**src/rtl/pipelined_decode_ctrl_if.sv**
```systemverilog
// ID-stage instruction fields in, ID/EX control bundle and hazard status out.
// The master side is the IF/ID register; the slave side is the decode/control block.
interface pipelined_decode_ctrl_if #(
  parameter int ALU_OP_W = 3,
  parameter int REG_AW   = 5
);
  logic                id_valid;
  logic [5:0]          id_op;
  logic [5:0]          id_func;
  logic [REG_AW-1:0]   id_rs;
  logic [REG_AW-1:0]   id_rt;
  logic                flush;

  logic                stall;
  logic                ex_imm_sel;
  logic                ex_mem_write_en;
  logic                ex_mem_read_en;
  logic [1:0]          ex_reg_dest_sel;
  logic [1:0]          ex_reg_data_sel;
  logic                ex_reg_write_en;
  logic [ALU_OP_W-1:0] ex_alu_op;
  logic [REG_AW-1:0]   ex_rt;
  logic                mul_busy;
  logic                illegal_inst;

  modport master (
    output id_valid, id_op, id_func, id_rs, id_rt, flush,
    input  stall, ex_imm_sel, ex_mem_write_en, ex_mem_read_en, ex_reg_dest_sel,
           ex_reg_data_sel, ex_reg_write_en, ex_alu_op, ex_rt, mul_busy, illegal_inst
  );

  modport slave (
    input  id_valid, id_op, id_func, id_rs, id_rt, flush,
    output stall, ex_imm_sel, ex_mem_write_en, ex_mem_read_en, ex_reg_dest_sel,
           ex_reg_data_sel, ex_reg_write_en, ex_alu_op, ex_rt, mul_busy, illegal_inst
  );
endinterface

```
**src/rtl/pipelined_decode_ctrl.sv**
```systemverilog
// MIPS ID-stage decode into the ID/EX control register, with load-use bubbles,
// flush, a multi-cycle MULT occupancy counter and illegal-instruction flagging.
module pipelined_decode_ctrl #(
  parameter int ALU_OP_W = 3,
  parameter int MUL_LAT  = 4,
  parameter int REG_AW   = 5
) (
  input  logic                  clk,
  input  logic                  rst_n,
  pipelined_decode_ctrl_if.slave bus
);

  localparam int CNT_W = $clog2(MUL_LAT + 1);

  localparam logic [5:0] OP_RTYPE = 6'd0;
  localparam logic [5:0] OP_J     = 6'd2;
  localparam logic [5:0] OP_JAL   = 6'd3;
  localparam logic [5:0] OP_BEQ   = 6'd4;
  localparam logic [5:0] OP_ADDI  = 6'd8;
  localparam logic [5:0] OP_SLTI  = 6'd10;
  localparam logic [5:0] OP_LW    = 6'd35;
  localparam logic [5:0] OP_SW    = 6'd43;

  localparam logic [5:0] FN_SLL   = 6'd0;
  localparam logic [5:0] FN_JR    = 6'd8;
  localparam logic [5:0] FN_MULT  = 6'd24;
  localparam logic [5:0] FN_ADD   = 6'd32;
  localparam logic [5:0] FN_SUB   = 6'd34;
  localparam logic [5:0] FN_AND   = 6'd36;
  localparam logic [5:0] FN_OR    = 6'd37;
  localparam logic [5:0] FN_SLT   = 6'd42;

  localparam logic [ALU_OP_W-1:0] ALU_NOP = ALU_OP_W'(0);
  localparam logic [ALU_OP_W-1:0] ALU_ADD = ALU_OP_W'(1);
  localparam logic [ALU_OP_W-1:0] ALU_SUB = ALU_OP_W'(2);
  localparam logic [ALU_OP_W-1:0] ALU_AND = ALU_OP_W'(3);
  localparam logic [ALU_OP_W-1:0] ALU_OR  = ALU_OP_W'(4);
  localparam logic [ALU_OP_W-1:0] ALU_SLT = ALU_OP_W'(5);
  localparam logic [ALU_OP_W-1:0] ALU_MUL = ALU_OP_W'(6);

  localparam logic [1:0] DEST_RT  = 2'd0;
  localparam logic [1:0] DEST_RD  = 2'd1;
  localparam logic [1:0] DEST_RA  = 2'd2;
  localparam logic [1:0] DATA_PC4 = 2'd0;
  localparam logic [1:0] DATA_ALU = 2'd1;
  localparam logic [1:0] DATA_MEM = 2'd2;

  typedef struct packed {
    logic                imm_sel;
    logic                mem_write_en;
    logic                mem_read_en;
    logic [1:0]          reg_dest_sel;
    logic [1:0]          reg_data_sel;
    logic                reg_write_en;
    logic [ALU_OP_W-1:0] alu_op;
  } ctrl_t;

  typedef enum logic {
    S_IDLE,
    S_MUL
  } state_t;

  function automatic ctrl_t r_type(input logic [ALU_OP_W-1:0] alu);
    ctrl_t c;
    c              = '0;
    c.reg_dest_sel = DEST_RD;
    c.reg_data_sel = DATA_ALU;
    c.reg_write_en = 1'b1;
    c.alu_op       = alu;
    return c;
  endfunction

  state_t            r_state;
  logic [CNT_W-1:0]  r_cnt;
  logic              r_mul_busy;
  ctrl_t             r_ctrl;
  logic [REG_AW-1:0] r_ex_rt;
  logic              r_illegal;

  ctrl_t w_dec;
  logic  w_illegal;
  logic  w_uses_rt;
  logic  w_lu_haz;
  logic  w_stall;
  logic  w_bubble;
  logic  w_load;
  logic  w_mul_start;

  always_comb begin
    // NOTE: every output of this block gets a default before the case, so no path leaves it unassigned and no latch is inferred.
    w_dec     = '0;
    w_illegal = 1'b0;
    case (bus.id_op)
      OP_RTYPE: begin
        case (bus.id_func)
          FN_ADD:        w_dec = r_type(ALU_ADD);
          FN_SUB:        w_dec = r_type(ALU_SUB);
          FN_AND:        w_dec = r_type(ALU_AND);
          FN_OR:         w_dec = r_type(ALU_OR);
          FN_SLT:        w_dec = r_type(ALU_SLT);
          FN_MULT:       w_dec = r_type(ALU_MUL);
          FN_SLL, FN_JR: w_dec = '0;
          default:       w_illegal = 1'b1;
        endcase
      end
      OP_ADDI, OP_SLTI: begin
        w_dec.imm_sel      = 1'b1;
        w_dec.reg_dest_sel = DEST_RT;
        w_dec.reg_data_sel = DATA_ALU;
        w_dec.reg_write_en = 1'b1;
        w_dec.alu_op       = (bus.id_op == OP_SLTI) ? ALU_SLT : ALU_ADD;
      end
      OP_LW: begin
        w_dec.imm_sel      = 1'b1;
        w_dec.mem_read_en  = 1'b1;
        w_dec.reg_data_sel = DATA_MEM;
        w_dec.reg_write_en = 1'b1;
        w_dec.alu_op       = ALU_ADD;
      end
      OP_SW: begin
        w_dec.imm_sel      = 1'b1;
        w_dec.mem_write_en = 1'b1;
        w_dec.alu_op       = ALU_ADD;
      end
      OP_JAL: begin
        w_dec.reg_dest_sel = DEST_RA;
        w_dec.reg_data_sel = DATA_PC4;
        w_dec.reg_write_en = 1'b1;
        w_dec.alu_op       = ALU_NOP;
      end
      OP_BEQ, OP_J: w_dec = '0;
      default:      w_illegal = 1'b1;
    endcase
  end

  assign w_uses_rt = (bus.id_op == OP_RTYPE) || (bus.id_op == OP_BEQ) || (bus.id_op == OP_SW);

  // A load in EX whose destination feeds the ID instruction needs one bubble;
  // $0 is never a real dependency.
  assign w_lu_haz = bus.id_valid && r_ctrl.mem_read_en && (r_ex_rt != '0) &&
                    ((r_ex_rt == bus.id_rs) || (w_uses_rt && (r_ex_rt == bus.id_rt)));

  assign w_stall     = r_mul_busy || w_lu_haz;
  assign w_bubble    = !r_mul_busy && (bus.flush || w_lu_haz || !bus.id_valid);
  assign w_load      = !r_mul_busy && !w_bubble;
  assign w_mul_start = w_load && (w_dec.alu_op == ALU_MUL) && (MUL_LAT > 1);

  always_ff @(posedge clk or negedge rst_n) begin
    if (!rst_n) begin
      r_state    <= S_IDLE;
      r_cnt      <= '0;
      r_mul_busy <= 1'b0;
    end else begin
      // NOTE: state registers use non-blocking assignment so every register samples pre-edge values.
      case (r_state)
        S_IDLE: begin
          if (w_mul_start) begin
            r_state    <= S_MUL;
            r_cnt      <= CNT_W'(MUL_LAT - 1);
            r_mul_busy <= 1'b1;
          end
        end
        S_MUL: begin
          if (r_cnt == CNT_W'(1)) begin
            r_state    <= S_IDLE;
            r_cnt      <= '0;
            r_mul_busy <= 1'b0;
          end else begin
            r_cnt <= r_cnt - CNT_W'(1);
          end
        end
        default: begin
          r_state    <= S_IDLE;
          r_cnt      <= '0;
          r_mul_busy <= 1'b0;
        end
      endcase
    end
  end

  always_ff @(posedge clk or negedge rst_n) begin
    if (!rst_n) begin
      r_ctrl    <= '0;
      r_ex_rt   <= '0;
      r_illegal <= 1'b0;
    end else begin
      // Flag only when the instruction leaves ID, so a stalled one pulses once.
      r_illegal <= bus.id_valid && !bus.flush && !w_stall && w_illegal;
      if (w_bubble) begin
        r_ctrl  <= '0;
        r_ex_rt <= '0;
      end else if (w_load) begin
        r_ctrl  <= w_dec;
        r_ex_rt <= bus.id_rt;
      end
    end
  end

  assign bus.stall           = w_stall;
  assign bus.ex_imm_sel      = r_ctrl.imm_sel;
  assign bus.ex_mem_write_en = r_ctrl.mem_write_en;
  assign bus.ex_mem_read_en  = r_ctrl.mem_read_en;
  assign bus.ex_reg_dest_sel = r_ctrl.reg_dest_sel;
  assign bus.ex_reg_data_sel = r_ctrl.reg_data_sel;
  assign bus.ex_reg_write_en = r_ctrl.reg_write_en;
  assign bus.ex_alu_op       = r_ctrl.alu_op;
  assign bus.ex_rt           = r_ex_rt;
  assign bus.mul_busy        = r_mul_busy;
  assign bus.illegal_inst    = r_illegal;

endmodule

```
**src/flat_wrapper.sv**
```systemverilog
// flat-port wrapper written by rule: the top's interface ports become plain ports
module pipelined_decode_ctrl_flat 
#(
  parameter int ALU_OP_W = 3,
  parameter int MUL_LAT  = 4,
  parameter int REG_AW   = 5
)
  (clk, rst_n, bus_id_valid, bus_id_op, bus_id_func, bus_id_rs, bus_id_rt, bus_flush, bus_stall, bus_ex_imm_sel, bus_ex_mem_write_en, bus_ex_mem_read_en, bus_ex_reg_dest_sel, bus_ex_reg_data_sel, bus_ex_reg_write_en, bus_ex_alu_op, bus_ex_rt, bus_mul_busy, bus_illegal_inst);
  pipelined_decode_ctrl_if #(.ALU_OP_W(ALU_OP_W), .REG_AW(REG_AW)) bus_i ();
  input  logic clk;
  input  logic rst_n;
  input wire logic [$bits(bus_i.id_valid)-1:0] bus_id_valid;
  input wire logic [$bits(bus_i.id_op)-1:0] bus_id_op;
  input wire logic [$bits(bus_i.id_func)-1:0] bus_id_func;
  input wire logic [$bits(bus_i.id_rs)-1:0] bus_id_rs;
  input wire logic [$bits(bus_i.id_rt)-1:0] bus_id_rt;
  input wire logic [$bits(bus_i.flush)-1:0] bus_flush;
  output wire logic [$bits(bus_i.stall)-1:0] bus_stall;
  output wire logic [$bits(bus_i.ex_imm_sel)-1:0] bus_ex_imm_sel;
  output wire logic [$bits(bus_i.ex_mem_write_en)-1:0] bus_ex_mem_write_en;
  output wire logic [$bits(bus_i.ex_mem_read_en)-1:0] bus_ex_mem_read_en;
  output wire logic [$bits(bus_i.ex_reg_dest_sel)-1:0] bus_ex_reg_dest_sel;
  output wire logic [$bits(bus_i.ex_reg_data_sel)-1:0] bus_ex_reg_data_sel;
  output wire logic [$bits(bus_i.ex_reg_write_en)-1:0] bus_ex_reg_write_en;
  output wire logic [$bits(bus_i.ex_alu_op)-1:0] bus_ex_alu_op;
  output wire logic [$bits(bus_i.ex_rt)-1:0] bus_ex_rt;
  output wire logic [$bits(bus_i.mul_busy)-1:0] bus_mul_busy;
  output wire logic [$bits(bus_i.illegal_inst)-1:0] bus_illegal_inst;
  assign bus_i.id_valid = bus_id_valid;
  assign bus_i.id_op = bus_id_op;
  assign bus_i.id_func = bus_id_func;
  assign bus_i.id_rs = bus_id_rs;
  assign bus_i.id_rt = bus_id_rt;
  assign bus_i.flush = bus_flush;
  assign bus_stall = bus_i.stall;
  assign bus_ex_imm_sel = bus_i.ex_imm_sel;
  assign bus_ex_mem_write_en = bus_i.ex_mem_write_en;
  assign bus_ex_mem_read_en = bus_i.ex_mem_read_en;
  assign bus_ex_reg_dest_sel = bus_i.ex_reg_dest_sel;
  assign bus_ex_reg_data_sel = bus_i.ex_reg_data_sel;
  assign bus_ex_reg_write_en = bus_i.ex_reg_write_en;
  assign bus_ex_alu_op = bus_i.ex_alu_op;
  assign bus_ex_rt = bus_i.ex_rt;
  assign bus_mul_busy = bus_i.mul_busy;
  assign bus_illegal_inst = bus_i.illegal_inst;
  pipelined_decode_ctrl #(.ALU_OP_W(ALU_OP_W), .MUL_LAT(MUL_LAT), .REG_AW(REG_AW)) u_core (.clk(clk), .rst_n(rst_n), .bus(bus_i));
endmodule
```
**config.mk**
```make
export PLATFORM = asap7
export DESIGN_NAME = pipelined_decode_ctrl_flat
export DESIGN_NICKNAME = d
export VERILOG_FILES = /design/src/rtl/pipelined_decode_ctrl_if.sv /design/src/rtl/pipelined_decode_ctrl.sv /design/src/flat_wrapper.sv
export SDC_FILE = /design/constraint.sdc
export NUM_CORES = 1
export LEC_CHECK = 0
export BUFFER_PORTS_ARGS = -buffer_cell BUFx2_ASAP7_75t_R
export CAP_MARGIN = 15
export CORE_ASPECT_RATIO = 1.4
export CORE_MARGIN = 1
export CORE_UTILIZATION = 35
export CORNER = BC
export DETAILED_ROUTE_END_ITERATION = 10
export GPL_TIMING_DRIVEN = 0
export PLACE_DENSITY = 0.65
export SLEW_MARGIN = 20
export SYNTH_ARGS = -nofsm -noshare
export SYNTH_HDL_FRONTEND = slang
export SYNTH_SLANG_ARGS = --single-unit
export TNS_END_PERCENT = 5
```
**constraint.sdc**
```tcl
# times in ps, capacitances in fF
create_clock -name clk -period 294 [get_ports clk]
set_clock_uncertainty 5 [all_clocks]
set_input_delay 29.4 -clock clk [delete_from_list [all_inputs] [get_ports clk]]
set_output_delay 29.4 -clock clk [all_outputs]
set_load 2 [all_outputs]
```
==> flow_summary.yaml, run 1 <==
critical_path:
  path_max_fanout: 9
  rr_worst_depth: 6
  cpMaxStageDelayCell: "DFFASRHQNx1"
  rr_startpoint: "u_core.bus.ex_rt[0]$_DFFE_PN0P_"
  crit_chain: "XNOR2x1 -> OR5x1 -> OR4x2 -> OA211x2 -> INVx1 -> BUFx2"
  end_kind: "output pin"
  critical_path_class: "reg -> out"
  required_ps: 260
  cp-start-kind: "register"
  r2r-end: "u_core.bus.mul_busy$_DFFE_PN0P_"
  regToRegSetupSlack_ps: 52
  critPathMaxStageDelay_ps: 59
  arrival_ps: 241
layout:
  syn_to_final_growth_pct: 31.9
  final_nets: 251
  antenna_cells: 0
  drive_gt1_share_pct: 39.7
  post-route-util_pct: 47.1
global_route:
  grt_pass1_vias: 1620
  grt_overflow: 0
  gr-usage-all-layers_pct: 5.63
  grt_max_degree: 22
  grt_pass1_wl_um: 689
routing:
  drc: 0
  drt_iter0_drc: 19
  routed_wl_um: 424
  num_vias: 1634
  first_pass_iters: 3
  vias_per_cell: 5.63
  ant_nets: 0
  detail_route.wl_per_cell_um: 1.46
clock_tree:
  cts_setup_buffers: 0
  cts_tree: "done"
  ctsHtreeMaxLevel: 1
  cts_made_buffers: 3
  insertion_delay_ps: 34
  clk_path_buf_depth: 2
  cts_sinks: 21
  clkSlewWorstSetupHoldPaths_ps: 26
  clock-root-buffer: "BUFx2"
place:
  numPortBuffers: 44
  gp_congestion: 0.543
  place_hpwl_um: 344
  dp_worst_setup_slack_ps: 55.9
sta:
  min_period_ps: 275
  layout_setup_ws_ps: 18.9
  setup_tns_ps: 0
  hold_viol: 0
  max_slew_margin_pct: 78.8
  rsz0062_at_grt: "false"
  drv_slew: 0
  post-route-period-util_pct: 93.6
  setup_viol: 0
  worst_pin_slew_ps: 67.9
  fmaxAchievable_ghz: 3.63
synthesis:
  yosysWarningCount: 1
  async_flop_share_pct: 100
  synthMostInstantiatedCell: "INVx1"
  syn_area_um2: 20.5
  synth-compound-area-share_pct: 23.4
  ys_ff_latch: 21
  synthXorXnorAreaFrac_pct: 7.27
  synth_top_cell_area_share_pct: 38.9
  netlist_top_cells_area: "DFFASRHQNx1 (39%), INVx1 (7.1%), AO32x1 (5.7%), OA21x2 (5.0%), XNOR2x2 (4.7%)"
  synthAdderAreaFrac_pct: 0
  ys_seq_area_share_pct: 38.9
  synth_cell_type_count: 29
  avgSynthCellArea_um2: 0.132
  synth_flop_cell: "DFFASRHQNx1"
  synthTopCellsByCount: "INVx1 (33), DFFASRHQNx1 (21), AO32x1 (10), OA21x2 (10)"
  synth_comb_area_leader: "compound AO/OA/AOI/OAI gates"
  syn_inst: 155
  yosysTopAreaCell: "DFFASRHQNx1"
  synth-simple-area-share_pct: 21.7
job:
  cap_violations: 0
power_and_ir_drop:
  ir_drop_uv: 1570
  power_mw: 0.180
  powerDensity_nw_per_um2: 6660
  leakage_nw: 13.9
floorplan:
  ios: 45
  fp.coreArea_um2: 57.3
  rows: 33
  die_h_um: 11.0
  initial_core_util_pct: 35.7
  dieArea_um2: 93.5
  die_w_um: 8.46
hold_path:
  hold_start: "bus_id_rt[1]"
  holdPathStages: 2
  hold_path_class: "in -> reg"
  holdPathEnd: "u_core.bus.ex_rt[1]$_DFFE_PN0P_"
outcome:
  status: "finished, final reports clean"
[repair_timing]
item / 4_1_cts / 5_1_grt
resized for setup: 0 / 0
endpoints found under the setup margin: 0 / 0
hold buffers: 1 / 0
hold endpoints to repair: 21 / 0
[routing by layer]
layer,vias up,global-route usage (%),wire (um)
M7,-,0,0
M6,0,0,0
M5,0,2.42,22
M4,25,1.60,30
M3,68,12.0,218
M2,884,11.3,152
M1,657,-,-
[worst max-delay path, delay by kind of cell (launching register included)]
family | cells | cell delay [ps]
XOR/XNOR | 1 | 21
flip-flops | 1 | 59
buffers and inverters | 2 | 21
AO/OA/AOI/OAI | 1 | 31
AND/OR/NAND/NOR | 2 | 73
[worst max-delay path by stage]
| stage | to | cells after the start | slack [ps] | startpoint |
|---|---|---|---|---|
| final | bus_stall | 6 | 19 | u_core.bus.ex_rt[3]$_DFFE_PN0P_ |
| after global routing | bus_stall | 6 | 11 | u_core.bus.ex_rt[0]$_DFFE_PN0P_ |
| after CTS | bus_stall | 6 | 18 | u_core.bus.ex_rt[0]$_DFFE_PN0P_ |
| after detailed placement | u_core.bus.mul_busy$_DFFE_PN0P_ | 6 | 56 | u_core.bus.ex_rt[0]$_DFFE_PN0P_ |
| after global placement | u_core.bus.mul_busy$_DFFE_PN0P_ | 6 | 57 | u_core.bus.ex_rt[4]$_DFFE_PN0P_ |
| after floorplan | u_core.bus.mul_busy$_DFFE_PN0P_ | 6 | 69 | u_core.bus.ex_rt[4]$_DFFE_PN0P_ |
[kinds of logic after synthesis]
| group | Yosys count |
|---|---|
| flops | 21 |
| xor+xnor | 9 |
| buf+inv | 37 |
| compound gates | 41 |
| simple gates | 46 |
| other cells | 1 |
[metrics by stage]
stage               hold WS [ps]  area [um^2]  std cells
floorplan                   7.50         21.3        175
global placement            33.5         26.5        285
detailed placement          33.2         26.5        285
CTS                         2.07         27.0        290
global route               0.836         27.0        290
finish                      2.45         27.0        290
[flip-flops by register name (all words and copies together) (netlist names)]
| name | flops |
|---|---|
| u_core.bus.ex_alu_op | 3 |
| u_core.bus.ex_rt | 5 |
| u_core.r_state | 1 |
| u_core.bus.mul_busy | 1 |
| u_core.bus.illegal_inst | 1 |
| u_core.bus.ex_mem_write_en | 1 |
| u_core.bus.ex_reg_write_en | 1 |
| u_core.bus.ex_reg_data_sel | 1 |
| u_core.bus.ex_reg_dest_sel | 2 |
| u_core.r_cnt | 3 |
| u_core.bus.ex_mem_read_en | 1 |
| u_core.bus.ex_imm_sel | 1 |
[cell usage in the layout (no fill, tap or decap), types with 2 or more instances in the layout]
master and n:
AND3x1 4, AO32x1 10, OR2x2 3, OAI22x1 2, AND4x1 3, DFFASRHQNx1 21, XNOR2x2 6, NAND2x1 7
AND2x2 5, BUFx2 52, OAI21x1 2, AO21x1 6, OR4x1 5, OR3x1 6, INVx1 33, OA211x2 7
AND5x1 2, OR5x1 3, XNOR2x1 3, OA21x2 10, TIEHIx1 21, NOR2x1 5
[where the power goes]
part / switching, mW / internal (mW)
Sequential: 0.00194 / 0.0642
Combinational: 0.0222 / 0.0209
Clock: 0.0334 / 0.0369
Total: 0.0576 / 0.122
[final cells by class]
cell class / count / area [um^2]
fill: 342 / 30.3
multi-input combinational: 96 / 10.7
sequential: 21 / 7.96
timing repair buffer: 45 / 3.28
tap: 66 / 1.92
inverter: 33 / 1.44
tie: 21 / 0.919
clock buffer: 4 / 0.452
buffer: 4 / 0.292
Note: power is estimated with default switching activity, not from simulation.
==> inputs of run 2 (changes only) <==
Settings changed: BUFFER_PORTS_ARGS -buffer_cell BUFx2_ASAP7_75t_R to not set, DONT_BUFFER_PORTS set to 1, PLACE_DENSITY 0.65 to 0.6.
Clock period 294 ps to 220 ps, I/O delays scaled along.
==> run 2 against run 1 <==
  * The run now ends with negative setup slack unresolved
  * Final area down 5.4%
  * Sequential power up 33%
  * Cell count is 6.9% lower
  * Die area unchanged
  * Utilization is 2.5 points lower
  * First-iteration DRC count is 11% lower
  * Combinational power grew 9.5%
  * Critical path depth down 1
==> flow_summary.yaml, run 2 (synthesis gave the netlist of run 1 again) <==
outcome:
  status: "finished with violations"
  violations: "negative setup slack"
clock_tree:
  ctsHtreeMaxLevel: 1
  clk_path_buf_depth: 2
  clkSlewWorstSetupHoldPaths_ps: 25
  clock-root-buffer: "BUFx2"
  cts_tree: "done"
  insertion_delay_ps: 34
  cts_sinks: 21
  cts_made_buffers: 3
layout:
  final_common_cell: "INVx1"
  antenna_cells: 0
  fin_area_um2: 25.5
  fill_cells: 344
  syn_to_final_growth_pct: 24.8
  final-instance-count-excl-fill: 270
  post-route-util_pct: 44.6
  drive_gt1_share_pct: 34.8
  final_nets: 231
  largest_register_ffs: 5
  layout_common_cells: "INVx1 (32), BUFx2 (27), DFFASRHQNx1 (21), TIEHIx1 (21)"
power_and_ir_drop:
  powerDensity_nw_per_um2: 7910
  p_sw_mw: 0.0668
  p_int_mw: 0.135
  p_comb_share_pct: 23.4
  leakage_nw: 13.1
  swShare_pct: 33.1
  power_mw: 0.202
  pwr-share-seq_pct: 43.7
  power_frac_clock_pct: 32.9
  ir_drop_uv: 2410
routing:
  routed_wl_um: 447
  ant_nets: 0
  first_pass_iters: 3
  detail_route.wl_per_cell_um: 1.66
  vias_per_cell: 6.02
  drt_iter0_drc: 17
  drc: 0
  num_vias: 1625
global_route:
  grt_pass1_vias: 1569
  grt_max_degree: 22
  grt_overflow: 0
  grt_pass1_wl_um: 722
  gr-usage-all-layers_pct: 6.11
place:
  dp.cells: 241
  numPortBuffers: 0
  place_hpwl_um: 341
  gp_congestion: 0.531
  dp_worst_setup_slack_ps: -12.2
  place_area_um2: 23.3
sta:
  setup_tns_ps: -82.8
  post-route-period-util_pct: 108
  hold_viol: 0
  max_slew_margin_pct: 79.4
  fmaxAchievable_ghz: 4.22
  min_period_ps: 237
  worst_hold_slack_ps: 0.274
  rsz0062_at_grt: "true"
  layout_setup_ws_ps: -16.8
  drv_slew: 0
  setup_viol: 6
  worst_pin_slew_ps: 65.9
job:
  cap_violations: 0
critical_path:
  arrival_ps: 210
  cp-start-kind: "register"
  required_ps: 193
  end_kind: "output pin"
  path_max_fanout: 4
  critical_path_class: "reg -> out"
floorplan:
  initial_core_util_pct: 35.7
  ios: 45
  dieArea_um2: 93.5
  die_w_um: 8.46
  fp.coreArea_um2: 57.3
  die_h_um: 11.0
  rows: 33
hold_path:
  hold_path_class: "in -> async"
## run 2: cell count changes in the layout (fill, tap and decap cells not counted)
cell     before  now
BUFx12        1    0
BUFx2        52   27
BUFx3         0    6
INVx1        33   32
INVx2         0    1
NAND2x1       7    6
NAND2x2       0    1
## run 2: layout make-up
class                      count  area, um^2  share of cell area, %
multi-input combinational     96        10.8                   42.2
buffer                         4       0.292                   1.14
tap                           66        1.92                   7.54
sequential                    21        7.96                   31.2
clock buffer                   4       0.292                   1.14
inverter                      33        1.46                   5.71
tie                           21       0.919                   3.60
timing repair buffer          25        1.91                   7.48
## run 2: path summary, 6_finish.rpt
check / startpoint / end / slack (ps) / cells after the start
setup / recovery: u_core.bus.ex_rt[0]$_DFFE_PN0P_ / bus_stall / -17 / 5
hold / removal: rst_n / u_core.bus.ex_reg_data_sel[0]$_DFFE_PN0P_ / 0.3 / 2
setup reg to reg: u_core.bus.ex_rt[0]$_DFFE_PN0P_ / u_core.r_cnt[2]$_DFFE_PN0P_ / -15 / 7
hold reg to reg: u_core.bus.ex_reg_dest_sel[1]$_DFFE_PN0P_ / u_core.bus.ex_reg_dest_sel[1]$_DFFE_PN0P_ / 34 / 1
max in group asynchronous: rst_n / u_core.bus.ex_reg_dest_sel[1]$_DFFE_PN0P_ / 195 / 2
min in group clk: bus_id_op[3] / u_core.bus.ex_mem_read_en$_DFFE_PN0P_ / 3 / 3
## run 2: worst max-delay path: stages (launching register included)
cell and delay (ps):
DFFASRHQNx1 56, XNOR2x1 20, OR5x1 32, OR4x2 32, OA211x2 28, INVx2 8
## run 2: power groups by stage
stage	registers (mW)	clock network, mW	logic (mW)
floorplan	0.0909	0	0.0330
global placement	0.0912	0	0.0350
detailed placement	0.0912	0	0.0351
CTS	0.0882	0.0687	0.0472
global route	0.0885	0.0717	0.0498
finish	0.0882	0.0665	0.0473
## run 2: per-layer routing
layer  routed length [um]  track usage (%)
M7                      0                0
M6                      0                0
M5                     24             2.69
M4                     53             2.01
M3                    225             12.7
M2                    143             12.4
## run 2: what timing repair did
item,in CTS,in global routing
pin swaps,5,3
endpoints found under the hold margin,30,0
gates resized for setup,2,0
setup buffers,6,0
hold buffers,19,0
setup endpoints to repair,6,7
==> inputs of run 3 (changes only) <==
Settings changed: BUFFER_PORTS_ARGS set to -buffer_cell BUFx2_ASAP7_75t_R, CAP_MARGIN 15 to not set, DONT_BUFFER_PORTS 1 to not set, PLACE_DENSITY 0.6 to 0.68.
==> run 3 against run 2 <==
  * The run still ends with negative setup slack unresolved
  * Critical endpoint unchanged
  * Wire length decreased by 4.3%
  * Sequential power about the same
  * Sequential share of layout area fell by 2.8 points
  * Non-clock buffer count rose by 33
  * Final area increased by 9.8%
==> flow_summary.yaml, run 3 (synthesis gave the netlist of run 1 again) <==
outcome:
  status: "finished with violations"
  violations: "negative setup slack"
sta:
  worst_pin_slew_ps: 46.1
  setup_viol: 6
  hold_viol: 0
  rsz0062_at_grt: "true"
  fmaxAchievable_ghz: 4.02
  max_slew_margin_pct: 85.6
  post-route-period-util_pct: 113
  layout_setup_ws_ps: -28.5
  drv_slew: 0
  worst_hold_slack_ps: 0.441
  min_period_ps: 249
critical_path:
  rr_startpoint: "u_core.bus.ex_rt[0]$_DFFE_PN0P_"
  required_ps: 193
  rr_worst_depth: 7
  arrival_ps: 222
  end_kind: "output pin"
  path_max_fanout: 4
  r2r-end: "u_core.r_cnt[2]$_DFFE_PN0P_"
  endpoint: "bus_stall"
  regToRegSetupSlack_ps: -22
  critical_path_class: "reg -> out"
  crit_path_start: "u_core.bus.ex_rt[0]$_DFFE_PN0P_"
  cp-start-kind: "register"
layout:
  seqCellArea_um2: 7.96
  multiInputGateArea_um2: 10.7
  final_nets: 264
  final-instance-count-excl-fill: 303
  antenna_cells: 0
  fin_area_um2: 28.0
  final_common_cell: "BUFx2"
  post-route-util_pct: 48.9
  layout_common_cells: "BUFx2 (60), INVx1 (32), DFFASRHQNx1 (21), TIEHIx1 (21)"
  syn_to_final_growth_pct: 37.0
  fill_cells: 344
  drive_gt1_share_pct: 43.5
  largest_register_ffs: 5
floorplan:
  die_h_um: 11.0
  fp.coreArea_um2: 57.3
  die_w_um: 8.46
  ios: 45
  rows: 33
  initial_core_util_pct: 35.7
  dieArea_um2: 93.5
clock_tree:
  clkSlewWorstSetupHoldPaths_ps: 27
  clk_path_buf_depth: 2
  clock-root-buffer: "BUFx2"
  insertion_delay_ps: 35
  cts_made_buffers: 3
  cts_sinks: 21
  cts_tree: "done"
  ctsHtreeMaxLevel: 1
place:
  gp_congestion: 0.525
  dp.cells: 285
  place_hpwl_um: 336
  place_area_um2: 26.5
  numPortBuffers: 44
job:
  cap_violations: 0
global_route:
  grt_pass1_wl_um: 692
  grt_max_degree: 15
  grt_overflow: 0
  gr-usage-all-layers_pct: 5.77
  grt_pass1_vias: 1625
routing:
  drc: 0
  vias_per_cell: 5.72
  drt_iter0_drc: 47
  ant_nets: 0
  detail_route.wl_per_cell_um: 1.41
  routed_wl_um: 428
  first_pass_iters: 2
  num_vias: 1732
hold_path:
  hold_start: "bus_id_op[5]"
  hold_path_class: "in -> reg"
power_and_ir_drop:
  p_int_mw: 0.167
  pwr-share-seq_pct: 35.9
  leakage_nw: 14.8
  p_comb_share_pct: 25.4
  powerDensity_nw_per_um2: 8770
  power_frac_clock_pct: 38.6
  ir_drop_uv: 2470
  swShare_pct: 32.1
  power_mw: 0.246
  p_sw_mw: 0.0789
==> run 3: cell types whose count changed in the layout (fill, tap and decap cells not counted), sizes merged <==
cell	previous run	this run
BUF	33	66
==> run 3: power groups by stage <==
stage                     combinational, mW  clock [mW]  sequential (mW)
after floorplan                      0.0330           0           0.0909
after global placement               0.0570           0           0.0913
after detailed placement             0.0570           0           0.0913
after CTS                            0.0620      0.0949           0.0883
after global routing                 0.0653      0.0995           0.0885
final                                0.0625      0.0949           0.0883
==> run 3: worst min-delay path by stage <==
| stage | cells past startpoint | to |
|---|---|---|
| 2_1_floorplan | 0 | u_core.bus.ex_alu_op[0]$_DFFE_PN0P_ |
| 3_3_place_gp | 1 | u_core.bus.ex_mem_write_en$_DFFE_PN0P_ |
| 3_5_place_dp | 1 | u_core.bus.ex_mem_write_en$_DFFE_PN0P_ |
| 4_1_cts | 3 | u_core.bus.ex_reg_dest_sel[1]$_DFFE_PN0P_ |
| 5_1_grt | 3 | u_core.bus.ex_reg_dest_sel[1]$_DFFE_PN0P_ |
| 6_report | 3 | u_core.bus.ex_reg_dest_sel[1]$_DFFE_PN0P_ |
==> run 3: final cells by class <==
type                            count  area share [%]
Buffer                              4            1.04
Clock buffer                        4            1.61
Inverter                           33            5.20
Multi-Input combinational cell     96            38.2
Sequential cell                    21            28.4
Tap cell                           66            6.87
Tie cell                           21            3.28
Timing Repair Buffer               58            15.3
==> run 3: per-layer routing <==
metal	up-vias	wire length [um]	global-route usage, %
M1	683	-	-
M4	25	34	1.60
M5	0	29	3.56
M2	936	151	11.7
M7	-	0	0
M3	88	212	11.5
M6	0	0	0
==> run 3: through the flow <==
stage,setup TNS (ps),setup WS (ps)
global placement,-68.1,-13.9
finish,-133,-28.5
detailed placement,-66.2,-13.3
global route,-160,-34.4
CTS,-126,-29.0
floorplan,-0.689,-0.689
==> run 3: critical path, stage by stage (launching register included) <==
cell and delay (ps):
DFFASRHQNx1 57, XNOR2x1 20, OR5x1 32, OR4x2 31, OA211x2 28, INVx2 6
BUFx3 13
==> run 3: repair_timing <==
| action | in CTS | in global routing |
|---|---|---|
| hold buffers | 9 | 1 |
| hold endpoints to repair | 27 | 1 |
| pin swaps | 4 | 4 |
| setup buffers | 4 | 0 |
| setup endpoints to repair | 6 | 8 |
| resized for setup | 1 | 1 |
